===== config.mk =====
export PLATFORM = asap7
export DESIGN_NAME = fifo_wr_arb
export DESIGN_NICKNAME = d
export VERILOG_FILES = /design/src/rtl/fifo_arb_pkg.sv /design/src/rtl/fifo_rr_pick.sv /design/src/rtl/fifo_wr_arb.sv
export SDC_FILE = /design/constraint.sdc
export NUM_CORES = 1
export LEC_CHECK = 0
export BUFFER_PORTS_ARGS = -buffer_cell BUFx2_ASAP7_75t_R
export CAP_MARGIN = 10
export CORE_AREA = 2 2 9 9.2
export CORNER = TC
export DETAILED_ROUTE_END_ITERATION = 16
export DIE_AREA = 0 0 11 11.2
export PLACE_DENSITY = 0.87
export SYNTH_ARGS = -nofsm -noshare
export SYNTH_HDL_FRONTEND = slang
export SYNTH_SLANG_ARGS = --single-unit

===== constraint.sdc =====
# times in ps, capacitances in fF
create_clock -name clk -period 940 [get_ports clk]
set_input_delay 94 -clock clk [delete_from_list [all_inputs] [get_ports clk]]
set_output_delay 94 -clock clk [all_outputs]
set_load 0.5 [all_outputs]

===== src/rtl/fifo_arb_pkg.sv =====
// Shared types and constants for the FIFO write-port arbiter family.
// Latency: n/a (types, constants and one combinational helper only).
// Backpressure: n/a.
//
// Contents: state enum, FIFO geometry constants, statistics counter width
// and a saturating-increment helper for the optional statistics counters.
package fifo_arb_pkg;

    typedef enum logic [0:0] {
        ST_IDLE  = 1'b0,
        ST_BURST = 1'b1
    } arb_state_t;

    localparam int FIFO_DEPTH = 64;
    localparam int FIFO_CNT_W = 8;
    localparam int ARB_LEN_W  = 4;
    localparam int STAT_W     = 16;

    // Counters stick at all-ones instead of wrapping.
    function automatic logic [STAT_W-1:0] sat_inc(input logic [STAT_W-1:0] v);
        return (&v) ? v : v + STAT_W'(1);
    endfunction

endpackage


===== src/rtl/fifo_rr_pick.sv =====
// Round-robin one-hot picker: first set request searching upward from last+1.
// Latency: purely combinational, zero cycles.
// Backpressure: none; the caller decides whether to act on the pick.
//
// Ports:
//   req    - request vector, one bit per requester
//   last   - index of the most recently served requester
//   gnt_oh - one-hot winner (all zero when no request)
//   idx    - binary index of the winner (0 when no request)
//   any    - at least one request is pending
module fifo_rr_pick #(
    parameter int N  = 4,
    parameter int IW = (N > 1) ? $clog2(N) : 1
) (
    input  logic [N-1:0]  req,
    input  logic [IW-1:0] last,
    output logic [N-1:0]  gnt_oh,
    output logic [IW-1:0] idx,
    output logic          any
);

    logic [IW-1:0] pos;

    // Walk from the farthest candidate (last itself) to the nearest (last+1);
    // the last hit overwrites earlier ones, so the nearest set bit wins.
    always_comb begin
        gnt_oh = '0;
        idx    = '0;
        pos    = '0;
        for (int k = N; k >= 1; k--) begin
            pos = IW'((int'(last) + k) % N);
            if (req[pos]) begin
                gnt_oh      = '0;
                gnt_oh[pos] = 1'b1;
                idx         = pos;
            end
        end
    end

    assign any = |req;

endmodule


===== src/rtl/fifo_wr_arb.sv =====
// Round-robin write-port arbiter and burst sequencer in front of a byte FIFO.
// Latency: request to grant/first write is 1 cycle; then 1 word per cycle.
// Backpressure: bursts admitted only if the whole burst fits; fifo_full stalls.
//
// Ports:
//   clk, rst            - single clock, synchronous active-high reset
//   req/req_len/req_data - per-requester request level, length-1, data lane
//   gnt, data_ack       - one-hot grant for the whole burst, per-word ack pulse
//   fifo_wr_en/fifo_din - FIFO write port
//   fifo_full/fifo_count - FIFO back-pressure inputs
//   busy                - high while a burst is in progress
// Optional macro FIFO_ARB_STATS_EN adds stat_grants/stat_stalls/stat_blocked.
module fifo_wr_arb
    import fifo_arb_pkg::*;
#(
    parameter int N_REQ = 4,
    parameter int DW    = 8,
    parameter int DEPTH = FIFO_DEPTH,
    parameter int LEN_W = ARB_LEN_W
) (
    input  logic                   clk,
    input  logic                   rst,
    input  logic [N_REQ-1:0]       req,
    input  logic [N_REQ*LEN_W-1:0] req_len,
    input  logic [N_REQ*DW-1:0]    req_data,
    output logic [N_REQ-1:0]       gnt,
    output logic [N_REQ-1:0]       data_ack,
    output logic                   fifo_wr_en,
    output logic [DW-1:0]          fifo_din,
    input  logic                   fifo_full,
    input  logic [FIFO_CNT_W-1:0]  fifo_count,
    output logic                   busy
`ifdef FIFO_ARB_STATS_EN
    ,
    output logic [N_REQ*STAT_W-1:0] stat_grants,
    output logic [STAT_W-1:0]       stat_stalls,
    output logic [STAT_W-1:0]       stat_blocked
`endif
);

    localparam int IW = (N_REQ > 1) ? $clog2(N_REQ) : 1;

    arb_state_t       state, state_nxt;
    logic [IW-1:0]    w_q;
    logic [IW-1:0]    last_q;
    logic [LEN_W-1:0] rem_q;

    logic [N_REQ-1:0]      pick_oh;
    logic [IW-1:0]         pick_idx;
    logic                  pick_any;
    logic [LEN_W-1:0]      sel_len;
    logic [FIFO_CNT_W-1:0] need;
    logic                  admit;

    fifo_rr_pick #(
        .N  (N_REQ),
        .IW (IW)
    ) u_pick (
        .req    (req),
        .last   (last_q),
        .gnt_oh (pick_oh),
        .idx    (pick_idx),
        .any    (pick_any)
    );

    // One-hot mux of the winner's length field.
    always_comb begin
        sel_len = '0;
        for (int i = 0; i < N_REQ; i++) begin
            if (pick_oh[i]) sel_len = sel_len | req_len[i*LEN_W +: LEN_W];
        end
    end

    // Occupancy after the whole burst; 8 bits cannot overflow for count<=DEPTH.
    assign need  = fifo_count + FIFO_CNT_W'(sel_len) + FIFO_CNT_W'(1);
    assign admit = pick_any && (need <= FIFO_CNT_W'(DEPTH));

    // State register
    always_ff @(posedge clk) begin
        if (rst) state <= ST_IDLE;
        else     state <= state_nxt;
    end

    // Next-state logic. A blocked head request is retried rather than
    // skipped, so long bursts are not starved by short ones.
    always_comb begin
        state_nxt = state;
        case (state)
            ST_IDLE:  if (admit) state_nxt = ST_BURST;
            ST_BURST: if (!fifo_full && rem_q == '0) state_nxt = ST_IDLE;
            default:  state_nxt = ST_IDLE;
        endcase
    end

    // Output logic
    always_comb begin
        gnt        = '0;
        data_ack   = '0;
        fifo_wr_en = 1'b0;
        fifo_din   = '0;
        busy       = 1'b0;
        if (state == ST_BURST) begin
            busy       = 1'b1;
            gnt[w_q]   = 1'b1;
            fifo_wr_en = !fifo_full;
            fifo_din   = req_data[w_q*DW +: DW];
            if (!fifo_full) data_ack[w_q] = 1'b1;
        end
    end

    // Burst bookkeeping; last only moves once a burst has fully completed.
    always_ff @(posedge clk) begin
        if (rst) begin
            w_q    <= '0;
            last_q <= IW'(N_REQ - 1);
            rem_q  <= '0;
        end else if (state == ST_IDLE) begin
            if (admit) begin
                w_q   <= pick_idx;
                rem_q <= sel_len;
            end
        end else if (!fifo_full) begin
            if (rem_q == '0) last_q <= w_q;
            else             rem_q  <= rem_q - LEN_W'(1);
        end
    end

`ifdef FIFO_ARB_STATS_EN
    always_ff @(posedge clk) begin
        if (rst) begin
            stat_grants  <= '0;
            stat_stalls  <= '0;
            stat_blocked <= '0;
        end else begin
            if (state == ST_IDLE && admit)
                stat_grants[pick_idx*STAT_W +: STAT_W] <=
                    sat_inc(stat_grants[pick_idx*STAT_W +: STAT_W]);
            if (state == ST_BURST && fifo_full)
                stat_stalls <= sat_inc(stat_stalls);
            if (state == ST_IDLE && pick_any && !admit)
                stat_blocked <= sat_inc(stat_blocked);
        end
    end
`endif

endmodule


### Word level (Yosys, flattened, before mapping)

Index checks and enable logic that the tools add are counted.

* reductions and logical operators: 14
* multiplexer cells: 43
* magnitude comparators: 11
* equal/unequal tests: 2
* $add $sub $neg: 7
* bitwise gates (word level): 5
* shift operators: 1

Operators with widths (count)
* 4-bit 2-to-1 mux: 15
* 32-bit by 6-bit variable part select with 8-bit output: 1
* 2-bit by 3-bit less-than comparator with 1-bit output, second input constant: 5
* 1-bit 2-to-1 mux: 13
* 4-bit OR: 3
* 1-bit demux with 2-bit select: 5
* 2-bit by 1-bit greater-or-equal comparator with 1-bit output, second input constant: 5
* 8-bit by 1-bit adder with 8-bit output, second input constant: 1
* 8-bit by 4-bit adder with 8-bit output: 1
* 1-bit binary-select mux with 2-bit select: 4
* 8-bit by 7-bit <= comparator with 1-bit output, second input constant: 1
* 2-bit 2-to-1 mux: 4
* 8-bit 2-to-1 mux: 1
* 1-bit logical AND: 7
* 3-bit AND reduction: 2
* 2-bit by 1-bit adder with 2-bit output, second input constant: 2
* 2-bit adder, second input constant: 2
* 4-bit logical NOT: 1
* 2-bit inequality test, second input constant: 2
* 4-bit OR reduction: 1
* 4-bit by 1-bit subtractor with 4-bit output, second input constant: 1
* 1-bit inverter: 2
* 1-bit case mux with 2 select lines: 1
* 2-bit AND reduction: 1
* other kinds (2): 2

* bits in registers: 9
* word-level logic and storage cells: 87
* input port bits: 63
* output and inout port bits: 18

### Depth between registers and ports, before layout

Gate-level depths: netlist of run 1.

* depth in word-level cells: 22
* depth in mapped cells: 12
* mapped depth without buffers: 9

### By module

A second synthesis of run 1 with hierarchy kept.

* cells, all modules: 191
* area total of the unflattened synthesis: 19.698 um^2

Modules (own cells, without submodules)
* fifo_wr_arb: cells an instance 158, area each 16.446 um^2, times used 1
* fifo_rr_pick: cells an instance 33, area each 3.251 um^2, times used 1

### Worst setup path after synthesis of run 1

OpenSTA, ideal clock, no wires.

* path kind: input -> register
* from: in req[3]
* to: reg w_q[0]
* stages: 12
* required time: 933.2 ps
* slack: 494.0 ps
* arrival: 439.3 ps
* path buffers: 3
* setup time: 6.8 ps
* cell sequence: BUFx3 -> OAI21x1 -> OA211x2 -> BUFx6f -> AO211x2 -> OR4x2 -> AND5x1 -> AO21x2 -> OA211x2 -> BUFx6f -> OR4x1 -> OA211x2

* longest elaborated chain between the ends: 18
* elaborated cells on any way between the ends: 29
* those cells by class: add/sub: 2; order compare: 1; mux: 20; bitwise: 3; reduce/logical: 3

RTL lines
* start: declaration: line fifo_wr_arb.sv:23 `input logic [N_REQ-1:0] req,`
* 1-bit binary-select mux with 2-bit select: line fifo_rr_pick.sv:32 `if (req[pos]) begin`
* 1-bit 2-to-1 mux (implied by the code): line fifo_rr_pick.sv:32
* 4-bit 2-to-1 mux (4 in a row): line fifo_rr_pick.sv:32
* 4-bit 2-to-1 mux: line fifo_wr_arb.sv:70 `if (pick_oh[i]) sel_len = sel_len | req_len[i*LEN_W +: LEN_W];`
* 4-bit OR: line fifo_wr_arb.sv:70
* 4-bit 2-to-1 mux: line fifo_wr_arb.sv:70
* 4-bit OR: line fifo_wr_arb.sv:70
* 4-bit 2-to-1 mux: line fifo_wr_arb.sv:70
* 4-bit OR: line fifo_wr_arb.sv:70
* 4-bit 2-to-1 mux: line fifo_wr_arb.sv:70
* 8-bit by 4-bit adder with 8-bit output: line fifo_wr_arb.sv:75 `assign need = fifo_count + FIFO_CNT_W'(sel_len) + FIFO_CNT_W'(1);`
* 8-bit by 1-bit adder with 8-bit output: line fifo_wr_arb.sv:75
* 8-bit by 7-bit <= comparator with 1-bit output: line fifo_wr_arb.sv:76 `assign admit = pick_any && (need <= FIFO_CNT_W'(DEPTH));`
* 1-bit logical AND: line fifo_wr_arb.sv:76
* 2-bit AND reduction (no source line)
* end signal: assignment: line fifo_wr_arb.sv:119 `w_q <= pick_idx;`
* end: declaration: line fifo_wr_arb.sv:44 `logic [IW-1:0] w_q;`

Several ways; a longest one is shown, not always the timed one. The select of a mux whose other input is x is not followed.
A chain may end at the register's enable or synchronous reset.

### Final worst setup path of run 1

* from: reg last_q[1]
* to: reg w_q[0]

* longest elaborated chain between the ends: 21
* elaborated cells on any way between the ends: 52
* those cells by class: add/sub: 6; order compare: 9; mux: 28; bitwise: 3; reduce/logical: 6

RTL lines
* start: declaration: line fifo_wr_arb.sv:45 `logic [IW-1:0] last_q;`
* start signal: assignment: line fifo_wr_arb.sv:115 `last_q <= IW'(N_REQ - 1);`
* start signal: assignment: line fifo_wr_arb.sv:123 `if (rem_q == '0) last_q <= w_q;`
* 2-bit by 1-bit adder with 2-bit output: line fifo_rr_pick.sv:31 `pos = IW'((int'(last) + k) % N);`
* 2-bit by 3-bit less-than comparator with 1-bit output (implied by the code) or 2-bit by 1-bit greater-or-equal comparator with 1-bit output (tied branches): line fifo_rr_pick.sv:34 `gnt_oh[pos] = 1'b1;`
* 1-bit logical AND (implied by the code): line fifo_rr_pick.sv:34
* 1-bit 2-to-1 mux (implied by the code): line fifo_rr_pick.sv:34
* 1-bit demux with 2-bit select: line fifo_rr_pick.sv:34
* 4-bit 2-to-1 mux (4 in a row): line fifo_rr_pick.sv:32
* 4-bit 2-to-1 mux: line fifo_wr_arb.sv:70
* 4-bit OR: line fifo_wr_arb.sv:70
* [2 not listed]
* 4-bit 2-to-1 mux: line fifo_wr_arb.sv:70
* 4-bit OR: line fifo_wr_arb.sv:70
* 4-bit 2-to-1 mux: line fifo_wr_arb.sv:70
* 8-bit by 4-bit adder with 8-bit output: line fifo_wr_arb.sv:75
* 8-bit by 1-bit adder with 8-bit output: line fifo_wr_arb.sv:75
* 8-bit by 7-bit <= comparator with 1-bit output: line fifo_wr_arb.sv:76
* 1-bit logical AND: line fifo_wr_arb.sv:76
* 2-bit AND reduction (no source line)

Several ways; a longest one is shown, not always the timed one. The select of a mux whose other input is x is not followed.

==> results of run 1 <==
[power by group through the flow]
| stage | sequential, mW | combinational [mW] | clock, mW |
|---|---|---|---|
| 6_report | 0.0168 | 0.0375 | 0.0121 |
| 5_1_grt | 0.0170 | 0.0391 | 0.0125 |
| 4_1_cts | 0.0167 | 0.0375 | 0.0120 |
| 3_5_place_dp | 0.0172 | 0.0374 | 0 |
| 3_3_place_gp | 0.0171 | 0.0369 | 0 |
| 2_1_floorplan | 0.0148 | 0.0325 | 0 |
[registers in the layout (all words and copies together) (netlist names)]
register  flops
last_q        2
rem_q         4
state         1
w_q           2
[layout make-up]
cell class / count / area, sq um / share of cell area, %
Multi-Input combinational cell: 190 / 20.6 / 64.4
Timing Repair Buffer: 80 / 5.83 / 18.3
Sequential cell: 9 / 2.62 / 8.22
Tap cell: 52 / 1.52 / 4.75
Inverter: 22 / 0.977 / 3.06
Clock buffer: 4 / 0.423 / 1.32
[layout by cell type, fill, tap and decap left out]
cell,netlist,final
BUFx2,10,83
AO21x1,24,24
OA211x2,22,22
INVx1,21,21
AND2x2,21,21
OA21x2,17,17
AND3x1,15,15
OR3x1,12,12
OR2x2,11,11
OAI21x1,9,9
DFFHQNx1,9,9
AND4x1,8,8
NOR2x1,7,7
OR4x1,7,7
AOI21x1,6,6
OA31x2,6,6
NOR3x1,4,4
AO32x1,3,3
AO211x2,3,3
NAND2x1,3,3
AOI211x1,3,3
OAI22x1,2,2
AO221x1,2,2
INVx2,1,1
OR4x2,1,1
AND5x1,1,1
AO21x2,1,1
NAND3x1,1,1
AO31x2,1,1
BUFx10,0,1
[critical path, stage by stage (launching register included)]
cell      delay [ps]
DFFHQNx1         106
INVx1             56
AOI21x1           39
OA21x2            40
OR4x1             48
AND5x1            31
AO21x2            31
OA211x2           46
OR4x1             38
OA211x2           35
[layer usage]
| layer | up-vias | track usage, % | part of all wire, % |
|---|---|---|---|
| M1 | 1021 | - | - |
| M2 | 1281 | 11.0 | 28 |
| M3 | 179 | 14.8 | 51 |
| M4 | 73 | 1.97 | 7.7 |
| M5 | 0 | 4.70 | 13 |
| M6 | 0 | 0 | 0 |
| M7 | - | 0 | 0 |
[synth_stat cells (7+ instances only)]
cell / n / area, sq um
DFFHQNx1: 9 / 2.62
AND4x1: 8 / 0.816
INVx1: 21 / 0.919
OR4x1: 7 / 0.714
AO21x1: 24 / 2.10
OA21x2: 17 / 1.74
OA211x2: 22 / 2.57
OAI21x1: 9 / 1.05
AND2x2: 21 / 1.84
OR3x1: 12 / 1.05
NOR2x1: 7 / 0.612
OR2x2: 11 / 0.962
AND3x1: 15 / 1.31
BUFx2: 10 / 0.729
[worst min-delay path by stage]
| stage | startpoint | to | slack [ps] |
|---|---|---|---|
| finish | rst | rem_q[1] | 69 |
| global route | rst | rem_q[1] | 68 |
| CTS | rst | rem_q[1] | 68 |
| detailed placement | rem_q[1] | rem_q[1] | 85 |
| global placement | rem_q[1] | rem_q[1] | 83 |
| floorplan | rem_q[1] | rem_q[1] | 78 |
[logic make-up after synthesis]
family / synth area share, %
AOI/OAI and AO/OA: 46.2
buffers and inverters: 10.4
DFF: 10.1
and+or+nand+nor: 33.2
[stage by stage]
stage                     worst slack [ps]  cells  util [%]
after floorplan                        494    239         -
after global placement                 468    353      64.9
final                                  465    357      65.8
after global routing                   451    357      65.8
after CTS                              468    357      65.8
after detailed placement               464    353      64.9
==> metrics.md, run 1 <==
| Metric | Value |
|---|---|
| Root Driver | BUFx2 |
| P_sw | between 20 and 25 uW |
| Nets | around 370 |
| Clock power share | a little under a fifth |
| CTS tree | done |
| Vias per Instance | 7.15 |
| Pins Over Slew Limit | 0 |
| Status | complete, no violations |
| Final setup vio count | 0 |
| Post-synth top flop | DFFHQNx1 |
| Syn_nets | ~300 |
| Clock Skew | 2.90 ps |
| Yosys warnings | 1 |
| Hpwl dp | ~600 microns |
| Crit. End Element | register |
| Vias in the first global route | between 2,000 and 2,500 |
| Global route total overflow | 0 |
| Num CTS Buffers | 3 |
| Final cycle utilization of the critical path | roughly half |
| Hold Path Class | primary input to register |
| Worst Hold Depth | 2 |
| Via count | about 2,600 |
| M4 WL | 54 microns |
| Power Density | 2080 mW/mm^2 |
| Netlist cell types | 31 |
| Fraction of layout cells with a size suffix above 1 | a little under three fifths |
| Mapped Cells | approximately 240 |
| Total Power | roughly 66 uW |
| Crit path from | last_q[1] |
| Yosys reg bits | 9 |
| Setup slack, reg-to-reg | between 400 and 500 ps |
| Initial Util | between 50 and 60% |
| Fin area | between 30 and 40 sq um |
| Relative slew slack | 52.6% |
| Number of max-cap violations | 0 |
| Clk pin slew, worst setup/hold paths | just over 20 ps |
| Sw Share | 37.2% |
| Filler Cells Inserted | 286 |
| Top Ports | between 80 and 90 |
| Reg2Reg Depth | 9 |
| Mapped Area | between 20 and 30 sq um |
| LEAKAGE | approximately 28 nW |
| Port bufs | 80 |
| Minimum clock period | between 400 and 500 ps |
| Crit start category | register |
| Antenna viol nets, final | 0 |
| Internal | between 40 and 50 uW |
| Final hold violations | 0 |
| Worst vdd ir | approximately 0.0006 V |
| Area Growth Syn to Fin | 23.4% |
| Seq/Total Area, Yosys | between 10 and 15% |
| Detailed Routing Iterations Pass 1 | 4 |
| GRT Util Overall | 6.66% |
| Logic pwr share | a little under three fifths |
| Fmax | between 2000 and 2500 MHz |
| Final WL | 701 microns |
| Diodes inserted | 0 |
| Rows | 26 |
| H-Tree Depth | 1 |
| DR iter-0 viols | 70 |
| Final hold slack | slightly below 70 ps |
| Sequential power share | between 20% and 30% |
| CTS Sinks | 9 |
| M2 Wirelength | between 150 and 200 microns |
| R2R Path End | w_q[0] |
| Worst setup path end | w_q[0] |
| WL per Instance | between 1.5 and 2 microns |
| Die height | 11.2 microns |
| Critical Setup Path Class | register to register |
| RSZ-0062 raised after global routing | false |
| Data required, critical path | 978 ps |
| Post-CTS sizing | 0 |
| Arr. time, crit path | roughly 510 ps |
| Worst Tran Pin Value | around 150 ps |
| Reg-to-reg critical path startpoint | last_q[1] |
| Global-route wire length before repair | about 1100 microns |
| Core area | 48.5 sq um |
| Clock buffer depth | 2 |
| Skew-Pair Late Insertion Delay | 40 ps |
| Syn Area/Cell | 0.108 sq um |
| Full die area | between 100 and 150 sq um |
| Setup_tns | 0 ps |
| Ys async rst share | 0% |
| Dpl cell area | 31.5 sq um |
| Die width | 11 microns |
| Pin count of the biggest net entering global routing | 25 |
| M3 Wirelength | between 300 and 400 microns |
| Max FO, Critical Path | 19 |
| DRC Markers | 0 |
| Placer Congestion | just under 0.6 |
| CTS Hold Bufs | 0 |
| Post-CTS Setup Bufs | 0 |
(Power assumes the default switching activity.)
==> run 2: changes to the inputs <==
--- a/config.mk
+++ b/config.mk
@@ -7,11 +7,11 @@
 export LEC_CHECK = 0
 export BUFFER_PORTS_ARGS = -buffer_cell BUFx2_ASAP7_75t_R
 export CAP_MARGIN = 10
-export CORE_AREA = 2 2 9 9.2
+export CORE_AREA = 2 2 9.3 9.5
 export CORNER = TC
 export DETAILED_ROUTE_END_ITERATION = 16
-export DIE_AREA = 0 0 11 11.2
-export PLACE_DENSITY = 0.87
+export DIE_AREA = 0 0 11.3 11.5
+export PLACE_DENSITY = 0.81
 export SYNTH_ARGS = -nofsm -noshare
 export SYNTH_HDL_FRONTEND = slang
 export SYNTH_SLANG_ARGS = --single-unit
==> constraint.sdc (replaced) <==
# times in ps, capacitances in fF
create_clock -name clk -period 450 [get_ports clk]
set_input_delay 45 -clock clk [delete_from_list [all_inputs] [get_ports clk]]
set_output_delay 45 -clock clk [all_outputs]
set_load 0.5 [all_outputs]
==> metrics.md, run 2 (synthesized netlist as in run 1, its figures left out) <==
| Metric | Value |
|---|---|
| Top Ports | 81 |
| Final WL | about 700 microns |
| Detailed Routing Iterations Pass 1 | 4 |
| Critical Path Max Stage Delay | about 83 ps |
| Clock Skew | 1.99 ps |
| M4 WL | just over 60 microns |
| Final cycle utilization of the critical path | 94.4% |
| Clock buffer depth | 2 |
| DR iter-0 viols | just over 80 |
| Clk pin slew, worst setup/hold paths | 18 ps |
| RSZ-0062 raised after global routing | false |
| Fmax | 2350 MHz |
| Post-CTS sizing | 0 |
| Num CTS Buffers | 3 |
| Top layer in use | M5 |
| WL per Instance | 1.91 microns |
| Root Driver | BUFx2 |
| Die width | 11.3 microns |
| Global-route wire length before repair | roughly 1100 microns |
| Crit start category | register |
| Largest regs | rem_q (4), last_q (2), w_q (2) |
| Number of max-cap violations | 0 |
| Crit-path slowest cell | DFFHQNx1 |
| Skew-Pair Late Insertion Delay | around 39 ps |
| Via count | 2,567 |
| Data required, critical path | 486 ps |
| Total Power | between 100 and 150 uW |
| Area Growth Syn to Fin | 25.1% |
| Most common cell after layout, fill and taps aside | BUFx2 |
| Fraction of layout cells with a size suffix above 1 | 55.9% |
| Status | complete, no violations |
| Hold Path Class | primary input to register |
| Full die area | roughly 130 sq um |
| Post-CTS Setup Bufs | 0 |
| Initial Util | just under 50% |
| Die height | ~12 microns |
| Vias per Instance | 7.03 |
| Placer Congestion | between 0.5 and 0.6 |
| Vias in the first global route | around 2,400 |
| Worst Tran Pin Value | about 120 ps |
| Commonest non-fill, non-tap cells in the layout | BUFx2 (84), AO21x1 (24), OA211x2 (22), INVx1 (21), AND2x2 (21) |
| Critical path, cell by cell | BUFx3 > AO21x1 > AO221x1 > OR4x1 > AND5x1 > AO21x2 > OA211x2 > OR4x1 > OA211x2 |
| LEAKAGE | 28.4 nW |
| GRT Util Overall | around 6.3% |
| Pin count of the biggest net entering global routing | 25 |
| M3 Wirelength | about 320 microns |
| Filler Cells Inserted | around 300 |
| Global route total overflow | 0 |
| Relative slew slack | about 60% |
| Rows | 27 |
| Crit. End Element | register |
| CTS tree | done |
| Fin area | 32.4 sq um |
| Hpwl dp | 607 microns |
| Final hold violations | 0 |
| CTS Hold Bufs | 0 |
| DRC Markers | 0 |
| Pins Over Slew Limit | 0 |
| Core area | 52.8 sq um |
| Largest reg by FF count | rem_q |
| Final setup vio count | 0 |
| Power Density | between 4000 and 5000 mW/mm^2 |
| Final hold slack | approximately 22 ps |
| Nets | around 380 |
| Arr. time, crit path | between 400 and 500 ps |
| CTS Sinks | 9 |
| Max FFs per register | 4 |
| Setup_tns | 0 ps |
| Minimum clock period | between 400 and 500 ps |
| M2 Wirelength | around 210 microns |
| Diodes inserted | 0 |
| Critical Setup Path Class | register to register |
| Port bufs | 80 |
| Worst vdd ir | approximately 0.0012 V |
| Max FO, Critical Path | 9 |
| Dpl cell area | approximately 32 sq um |
| Antenna viol nets, final | 0 |
| H-Tree Depth | 1 |
run 2: cell types whose count changed in the layout (fill, tap and decap cells not counted), sizes merged:
cell  previous run  this run
BUF             84        90
run 2: per-layer routing:
metal | global-route usage (%) | vias to the layer above
M7 | 0 | -
M6 | 0 | 0
M5 | 5.15 | 0
M4 | 2.04 | 69
M3 | 11.9 | 192
M2 | 11.7 | 1273
M1 | - | 1033
run 2: report_power, final:
group	switching, mW	leakage [nW]	internal [mW]	total, mW
registers	0.00496	2.00	0.0278	0.0327
clock network	0.00845	0.273	0.00898	0.0174
logic	0.0373	26.1	0.0445	0.0819
run 2: through the flow:
step,cells,utilization [%],setup slack [ps]
after CTS,365,61.4,26.6
after floorplan,239,-,44.2
after global routing,365,61.4,16.6
final,365,61.4,25.3
after global placement,361,60.8,33.7
after detailed placement,361,60.8,28.3
run 2: cell type report:
class | count | area, sq um | area share, %
multi-input combinational | 190 | 20.6 | 63.5
timing repair buffer | 86 | 6.36 | 19.6
sequential | 9 | 2.62 | 8.10
tap | 54 | 1.57 | 4.86
inverter | 22 | 0.977 | 3.02
clock buffer | 4 | 0.292 | 0.900
run 2: worst max-delay path, delay by kind of cell, from the launching register on:
kind	cells	cell delay [ps]
compound gates	5	176
buf+inv	1	41
simple gates	3	119
flops	1	83
run 2: final timing paths:
check,startpoint,to,slack (ps),cells after the start
worst max-delay path,last_q[1],w_q[0],25,9
worst min-delay path,rst,rem_q[1],22,2
worst max register to register,last_q[1],w_q[0],25,9
worst min register to register,rem_q[1],rem_q[1],84,3
==> run 3: changes to the inputs <==
--- a/config.mk
+++ b/config.mk
@@ -7,11 +7,12 @@
 export LEC_CHECK = 0
 export BUFFER_PORTS_ARGS = -buffer_cell BUFx2_ASAP7_75t_R
 export CAP_MARGIN = 10
-export CORE_AREA = 2 2 9.3 9.5
+export CORE_AREA = 2 2 9.2 9.4
 export CORNER = TC
+export CTS_BUF_LIST = BUFx4_ASAP7_75t_R
 export DETAILED_ROUTE_END_ITERATION = 16
-export DIE_AREA = 0 0 11.3 11.5
-export PLACE_DENSITY = 0.81
+export DIE_AREA = 0 0 11.2 11.4
+export PLACE_DENSITY = 0.83
 export SYNTH_ARGS = -nofsm -noshare
 export SYNTH_HDL_FRONTEND = slang
 export SYNTH_SLANG_ARGS = --single-unit
==> metrics.md, run 3 (synthesized netlist as in run 1, its figures left out) <==
| Metric | Value |
|---|---|
| Vias per Instance | about 7.2 |
| Pins Over Slew Limit | 0 |
| Rows | 26 |
| Port bufs | 80 |
| Num CTS Buffers | 3 |
| Area Growth Syn to Fin | 25.2% |
| Setup_tns | 0 ps |
| Final setup vio count | 0 |
| Clk pin slew, worst setup/hold paths | 16 ps |
| Via count | approximately 2,600 |
| Crit. End Element | register |
| M3 Wirelength | 346 microns |
| Skew-Pair Late Insertion Delay | 48 ps |
| CTS Hold Bufs | 0 |
| M4 WL | ~67 microns |
| Max FO, Critical Path | 9 |
| Multi-input logic area | slightly above 20 sq um |
| Clock buffer depth | 2 |
| Core area | roughly 50 sq um |
| Data required, critical path | 495 ps |
| Final hold violations | 0 |
| Critical Setup Path Class | register to register |
| Worst Hold Depth | 2 |
| Final WL | around 730 microns |
| Clock Skew | approximately 2.1 ps |
| CTS tree | done |
| Cells after DPL | around 360 |
| Top Ports | 81 |
| Number of max-cap violations | 0 |
| M2 Wirelength | around 220 microns |
| WP depth | 9 |
| Initial Util | between 50 and 60% |
| Crit start category | register |
| Crit-path slowest cell | DFFHQNx1 |
| LEAKAGE | roughly 29 nW |
| Vias in the first global route | approximately 2,400 |
| Hold Path Class | primary input to register |
| Die width | ~11 microns |
| Post-CTS Setup Bufs | 0 |
| Minimum clock period | 428 ps |
| Relative slew slack | approximately 62% |
| Final cycle utilization of the critical path | a little over nine tenths |
| Root Driver | BUFx4 |
| Critical Path Max Stage Delay | 85 ps |
| Nets | approximately 380 |
| Post-CTS sizing | 0 |
| Full die area | ~130 sq um |
| Worst path bufs/invs | 0 |
| Worst vdd ir | 0.00106 V |
| Global-route wire length before repair | around 1100 microns |
| Detailed Routing Iterations Pass 1 | 2 |
| RSZ-0062 raised after global routing | false |
| Most common cell on crit path | OA211x2 |
| Fraction of layout cells with a size suffix above 1 | between 50% and 60% |
| Arr. time, crit path | between 400 and 500 ps |
| Die height | about 11 microns |
| CTS Sinks | 9 |
| Critical path, cell by cell | OAI21x1 > OA211x2 > AO221x1 > OR4x1 > AND5x1 > AO21x2 > OA211x2 > OR4x1 > OA211x2 |
| Reg area | about 2.6 sq um |
| Power Density | ~4200 mW/mm^2 |
| DRC Markers | 0 |
| Global route total overflow | 0 |
| Largest regs | rem_q (4), last_q (2), w_q (2) |
| Antenna viol nets, final | 0 |
| DR iter-0 viols | around 140 |
| Most common cell after layout, fill and taps aside | BUFx2 |
| Hpwl dp | 624 microns |
| Worst Tran Pin Value | 121 ps |
| Largest reg by FF count | rem_q |
| Commonest non-fill, non-tap cells in the layout | BUFx2 (80), AO21x1 (24), OA211x2 (22), INVx1 (21), AND2x2 (21) |
| Status | complete, no violations |
| Fmax | between 2000 and 2500 MHz |
| Filler Cells Inserted | between 300 and 400 |
| Max FFs per register | 4 |
| Kind of cell adding the most delay to the critical path | compound AO/OA/AOI/OAI gates |
| Pin count of the biggest net entering global routing | 25 |
| DP Worst Slack | approximately 26 ps |
| Placer Congestion | roughly 0.57 |
| Setup slack, reg-to-reg | between 20 and 25 ps |
| GRT Util Overall | 6.60% |
| Final Util | around 65% |
| Non-filler cells, final | 363 |
| H-Tree Depth | 1 |
| WL per Instance | around 2.0 microns |
| Post-route setup slack | between 20 and 25 ps |
| Total Power | 137 uW |
| Reg2Reg Depth | 9 |
| Diodes inserted | 0 |
-- run 3: cell types whose count changed in the layout (fill, tap and decap cells not counted) --
cell	delta
BUFx4	+3
BUFx2	-4
INVx2	+1
-- run 3: per-layer routing --
| metal | up-vias | share of wire [%] | global-route usage [%] |
|---|---|---|---|
| M7 | - | 0 | 0 |
| M6 | 0 | 0 | 0 |
| M5 | 0 | 13 | 5.21 |
| M4 | 72 | 9.2 | 2.14 |
| M3 | 190 | 48 | 13.0 |
| M2 | 1329 | 30 | 11.9 |
| M1 | 1033 | - | - |
-- run 3: per-stage QoR --
| step | hold slack (ps) | cell area, sq um |
|---|---|---|
| global placement | 65.6 | 32.0 |
| floorplan | 39.7 | 25.9 |
| global route | 14.8 | 32.4 |
| finish | 14.3 | 32.4 |
| detailed placement | 66.7 | 32.0 |
| CTS | 14.6 | 32.4 |
-- run 3: layout make-up --
| type | instances | area share [%] |
|---|---|---|
| Sequential cell | 9 | 8.10 |
| Multi-Input combinational cell | 190 | 63.5 |
| Clock inverter | 1 | 0.180 |
| Tap cell | 52 | 4.68 |
| Inverter | 22 | 3.02 |
| Clock buffer | 3 | 0.945 |
| Timing Repair Buffer | 86 | 19.6 |
-- run 3: worst reg2reg max path: stages (launching register included) --
cell      delay, ps
DFFHQNx1         85
OAI21x1          23
OA211x2          40
AO221x1          42
OR4x1            51
AND5x1           32
AO21x2           32
OA211x2          46
OR4x1            39
OA211x2          35
-- run 3: path summary, 6_finish.rpt --
check                           startpoint        to
worst max-delay path             last_q[1]    w_q[0]
worst min-delay path                   rst  rem_q[1]
worst max register to register   last_q[1]    w_q[0]
worst min register to register    rem_q[1]  rem_q[1]
-- run 3: report_power, final --
part	switching, mW	total [mW]	internal [mW]
registers	0.00497	0.0328	0.0278
clock network	0.00976	0.0223	0.0125
logic	0.0379	0.0824	0.0445
